===== config.mk =====
export PLATFORM = ihp-sg13g2
export DESIGN_NAME = dup_range_param
export DESIGN_NICKNAME = d
export VERILOG_FILES = /design/src/rtl/dup_range_param.sv
export SDC_FILE = /design/constraint.sdc
export NUM_CORES = 1
export LEC_CHECK = 0
export ABC_AREA = 1
export BUFFER_PORTS_ARGS = -buffer_cell sg13g2_buf_2
export CORE_ASPECT_RATIO = 1.25
export CORE_MARGIN = 24
export CORE_UTILIZATION = 62
export DETAILED_ROUTE_END_ITERATION = 12
export PLACE_DENSITY = 0.95
export SLEW_MARGIN = 25
export SYNTH_ARGS = -nofsm -noshare
export SYNTH_HDL_FRONTEND = slang
export SYNTH_SLANG_ARGS = --single-unit

===== constraint.sdc =====
create_clock -name _clock -period 5.9 [get_ports _clock]
set_input_delay 0.885 -clock _clock [delete_from_list [all_inputs] [get_ports _clock]]
set_output_delay 0.885 -clock _clock [all_outputs]
set_load 0.1 [all_outputs]

===== src/rtl/dup_range_param.sv =====
// Range generator that walks range(base, limit, step) and yields every element
// COPIES times as (value, copy_index) over a ready/valid/done handshake.
module dup_range_param #(
  parameter int unsigned WIDTH  = 32,
  parameter int unsigned COPIES = 2,
  parameter int unsigned IDXW   = 8
) (
  input  logic                    _clock,
  input  logic                    _reset,
  input  logic                    _start,
  input  logic signed [WIDTH-1:0] base,
  input  logic signed [WIDTH-1:0] limit,
  input  logic signed [WIDTH-1:0] step,
  input  logic                    _ready,
  output logic                    _valid,
  output logic                    _done,
  output logic signed [WIDTH-1:0] _0,
  output logic        [IDXW-1:0]  _1
);

  localparam int unsigned SUMW = WIDTH + 1;

  typedef enum logic [1:0] {
    ST_CHECK = 2'd0,
    ST_EMIT  = 2'd1,
    ST_DONE  = 2'd2
  } state_t;

  state_t                   state_q, state_d;
  logic signed [WIDTH-1:0]  i_q, i_d;
  logic signed [WIDTH-1:0]  lim_q, lim_d;
  logic signed [WIDTH-1:0]  stp_q, stp_d;
  logic        [IDXW-1:0]   k_q, k_d;
  logic                     ovf_q, ovf_d;
  logic                     valid_q, valid_d;
  logic                     done_q, done_d;
  logic signed [WIDTH-1:0]  out0_q, out0_d;
  logic        [IDXW-1:0]   out1_q, out1_d;

  logic        [SUMW-1:0]   sum;
  logic                     terminate;
  logic                     advance;
  logic                     last_copy;

  // Sign-extended add one bit wider so a wrap of i is detectable.
  always_comb begin
    sum = {i_q[WIDTH-1], i_q} + {stp_q[WIDTH-1], stp_q};
  end

  always_comb begin
    terminate = (stp_q == '0)
             || (!stp_q[WIDTH-1] && (i_q >= lim_q))
             || ( stp_q[WIDTH-1] && (i_q <= lim_q))
             || ovf_q;
    advance   = _ready || !valid_q;
    last_copy = (k_q == IDXW'(COPIES - 1));
  end

  // Next-state and registered-output logic; _start wins over everything.
  always_comb begin
    state_d = state_q;
    i_d     = i_q;
    lim_d   = lim_q;
    stp_d   = stp_q;
    k_d     = k_q;
    ovf_d   = ovf_q;
    valid_d = valid_q;
    done_d  = done_q;
    out0_d  = out0_q;
    out1_d  = out1_q;

    if (_start) begin
      i_d     = base;
      lim_d   = limit;
      stp_d   = step;
      k_d     = '0;
      ovf_d   = 1'b0;
      valid_d = 1'b0;
      done_d  = 1'b0;
      state_d = ST_CHECK;
    end else if (advance) begin
      case (state_q)
        ST_CHECK: begin
          valid_d = 1'b0;
          if (terminate) begin
            state_d = ST_DONE;
          end else begin
            k_d     = '0;
            state_d = ST_EMIT;
          end
        end
        ST_EMIT: begin
          out0_d  = i_q;
          out1_d  = k_q;
          valid_d = 1'b1;
          if (last_copy) begin
            i_d     = sum[WIDTH-1:0];
            ovf_d   = sum[WIDTH] ^ sum[WIDTH-1];
            state_d = ST_CHECK;
          end else begin
            k_d = k_q + IDXW'(1);
          end
        end
        ST_DONE: begin
          valid_d = 1'b0;
          done_d  = 1'b1;
        end
        default: begin
          valid_d = 1'b0;
          state_d = ST_DONE;
        end
      endcase
    end
  end

  // Synchronous reset applies only when no start is requested in the same cycle.
  always_ff @(posedge _clock) begin
    if (_reset && !_start) begin
      state_q <= ST_DONE;
      i_q     <= '0;
      lim_q   <= '0;
      stp_q   <= '0;
      k_q     <= '0;
      ovf_q   <= 1'b0;
      valid_q <= 1'b0;
      done_q  <= 1'b0;
      out0_q  <= '0;
      out1_q  <= '0;
    end else begin
      state_q <= state_d;
      i_q     <= i_d;
      lim_q   <= lim_d;
      stp_q   <= stp_d;
      k_q     <= k_d;
      ovf_q   <= ovf_d;
      valid_q <= valid_d;
      done_q  <= done_d;
      out0_q  <= out0_d;
      out1_q  <= out1_d;
    end
  end

  assign _valid = valid_q;
  assign _done  = done_q;
  assign _0     = out0_q;
  assign _1     = out1_q;

endmodule


==> results.yml <==
power_and_ir_drop:
  p_per_area_nw_per_um2: 159
  power_mw: 3.08
  p_leak_nw: 459
  max-vdd-ir-drop_mv: 8.60
outcome:
  violations: "fanout limit"
  status: "complete, but fails checks"
yosys:
  ys.flop_type: "dfrbpq_1"
  yosysSeqAreaShare_pct: 47.2
  muxShareOfSynthArea_pct: 0
  yosys.area_share.simple_pct: 23.5
  syn_area_per_cell_um2: 13.8
  synth-seq-cells: 149
  synth_cell_types: 34
  syn_inst: 1116
  synth_top_area_cell: "dfrbpq_1"
  synth_area_leaders: "dfrbpq_1 (47%), nand2_1 (9.8%), o21ai_1 (7.8%), a21oi_1 (6.6%), inv_1 (5.7%)"
  synth_xor_area_share_pct: 2.63
  synth_comb_area_leader: "simple AND/OR/NAND/NOR gates"
  syn-cell-area_um2: 15500
  synth_compound_area_share_pct: 17.9
  synth-warning-count: 1
  synth_top_area_share_pct: 47.2
  yosys-top-cells-count: "nand2_1 (208), inv_1 (163), dfrbpq_1 (149)"
  yosysMostFrequentCell: "nand2_1"
sta:
  grt_setup_unrepaired: "no"
  max-slew-margin-rel_pct: 89.1
  finalCritPeriodShare_pct: 42.6
  period_needed_ns: 2.51
  hold_viol_final: 0
  setup_viol_count_final: 0
  setup_tns_ns: 0
  clock.fmax_mhz: 398
  skew_ns: 0.00575
  final_max_slew_viol_count: 0
  drv_fanout: 1
  tightest_slew_ns: 0.273
global_routing:
  track_usage_pct: 11.3
  grt_pass1_vias: 8260
  grt_remaining_overflow: 0
  antenna_found_initial: 0
  grt_pass1_wl_mm: 55.8
  grt_max_degree: 17
finish:
  layout-drive-gt1-share_pct: 17.5
  fin_nets: 1569
  fill_cells: 1013
  layout.cells.non_filler: 1478
  diodes: 0
  final_core_util_pct: 79.1
  area.growth.synth_to_final_pct: 25.5
route:
  wl_per_cell_um: 24.5
  routed-via-count: 8558
  vias_per_cell: 5.79
  ant_nets: 0
  wl_metal4_mm: 2.53
  drt_iter0_markers: 823
  metal3_length_mm: 15.2
  drt_pre_antenna_iters: 4
  drc: 0
  wl_metal2_mm: 18.5
  drt-total-wl_mm: 36.2
worst_setup_path:
  arrival_ns: 2.76
  endpoint_kind: "register"
  critPathMaxFanout: 4
  crit_slowest_cell: "dfrbpq_1"
  cp_top_family: "simple AND/OR/NAND/NOR gates"
  required_ns: 6.14
  cpMostUsedCell: "nand2_2"
  max_stage_delay_ns: 0.25
  startpoint_type: "register"
  path_buf_inv: 0
  criticalPathCategory: "register to register"
placement:
  io_buffer_count: 141
  dp_hpwl_mm: 28.5
  placed_cells: 1418
  place.gp.congestion: 0.539
floorplan:
  pin_count: 142
  coreArea_um2: 24500
  num_rows: 46
  die_area_um2: 42500
  initial_core_util_pct: 63.0
  fp.dieH_um: 225
  dieWidth_um: 189
  tap_cells: 0
clock_tree:
  htreeDepth: 5
  clock_latency_ns: 0.37
  ctsHoldBuffers: 0
  numCtsBuffers: 49
  ctsResizeCount: 0
  cts.path.max_buffers: 3
  clkTransAtPathRegs_ns: 0.02
  cts_tree: "done"
  root_buffer: "buf_8"
  post-cts-setup-buffers: 0
  cts_sinks: 149
run:
  cap_violations: 0
min_path:
  min_path_type: "register to register"
[path summary, 6_finish.rpt]
check | start | end | slack (ns) | cells past startpoint
max | stp_q[1]$_SDFFE_PP0P_ | i_q[31]$_SDFFE_PP0P_ | 3.39 | 33
min | _0[31]$_SDFFE_PP0P_ | _0[31]$_SDFFE_PP0P_ | 0.29 | 2
max reg2reg | stp_q[1]$_SDFFE_PP0P_ | i_q[31]$_SDFFE_PP0P_ | 3.39 | 33
min reg2reg | _0[31]$_SDFFE_PP0P_ | _0[31]$_SDFFE_PP0P_ | 0.29 | 2
[power by group]
part | total [mW] | switching (mW) | internal, mW
sequential | 1.51 | 0.0446 | 1.46
combinational | 0.410 | 0.283 | 0.127
clock | 1.17 | 0.358 | 0.809
total | 3.08 | 0.685 | 2.40
[cell families after synthesis]
kind of cell / after synthesis
DFF: 149
and+or+nand+nor: 433
buffers and inverters: 214
xor gates and xnor gates: 28
AOI/OAI and AO/OA: 291
other: 1
[stage by stage]
| stage | cell area (um^2) | hold WS [ns] | setup WS [ns] |
|---|---|---|---|
| global placement | 17800 | 0.275 | 3.53 |
| floorplan | 16500 | 0.264 | 3.78 |
| finish | 19400 | 0.289 | 3.39 |
| CTS | 19400 | 0.292 | 3.40 |
| detailed placement | 17800 | 0.284 | 3.43 |
| global route | 19400 | 0.313 | 3.18 |
[layout make-up]
| type | instances | area, um^2 | share of cell area (%) |
|---|---|---|---|
| clock buffer | 49 | 1500 | 7.75 |
| clock inverter | 11 | 59.9 | 0.309 |
| inverter | 168 | 942 | 4.85 |
| multi-input combinational | 752 | 6810 | 35.1 |
| sequential | 149 | 7300 | 37.6 |
| tie | 149 | 1080 | 5.57 |
| timing repair buffer | 200 | 1710 | 8.80 |
[registers in the layout, indices dropped and copies added (netlist names)]
signal	flops
i_q	32
ovf_q	1
_valid	1
state_q	2
_1	8
_0	32
_done	1
stp_q	32
k_q	8
lim_q	32
[tightest hold or removal path, cell delays in order, from the launching register on]
cell	delay (ns)
dfrbpq_1	0.17
inv_1	0.04
a21oi_1	0.05
[metal layers]
metal / vias up / part of all wire [%] / track usage (%)
Metal1: 4319 / - / -
Metal2: 3817 / 51 / 29.3
Metal3: 416 / 42 / 16.6
Metal4: 6 / 7.0 / 0.707
Metal5: - / 0.041 / 0
[placed cells by master (no fill, tap or decap), types with 5 or more instances in the layout]
master,synthesis,final
nand2_1,208,208
inv_1,163,174
dfrbpq_1,149,149
tiehi,1,149
buf_2,2,141
o21ai_1,133,133
a21oi_1,112,112
nor2_1,77,77
buf_1,38,59
nand2_2,56,56
buf_8,2,33
nand3_1,25,25
a22oi_1,23,23
nor4_1,18,18
a21o_1,18,18
xnor2_1,17,17
nor3_1,16,16
buf_16,0,16
xor2_1,11,11
nand3b_1,11,11
nor2_2,5,5
nand4_1,5,5
nand2b_1,5,5
Power figures use the tool's default switching activity.
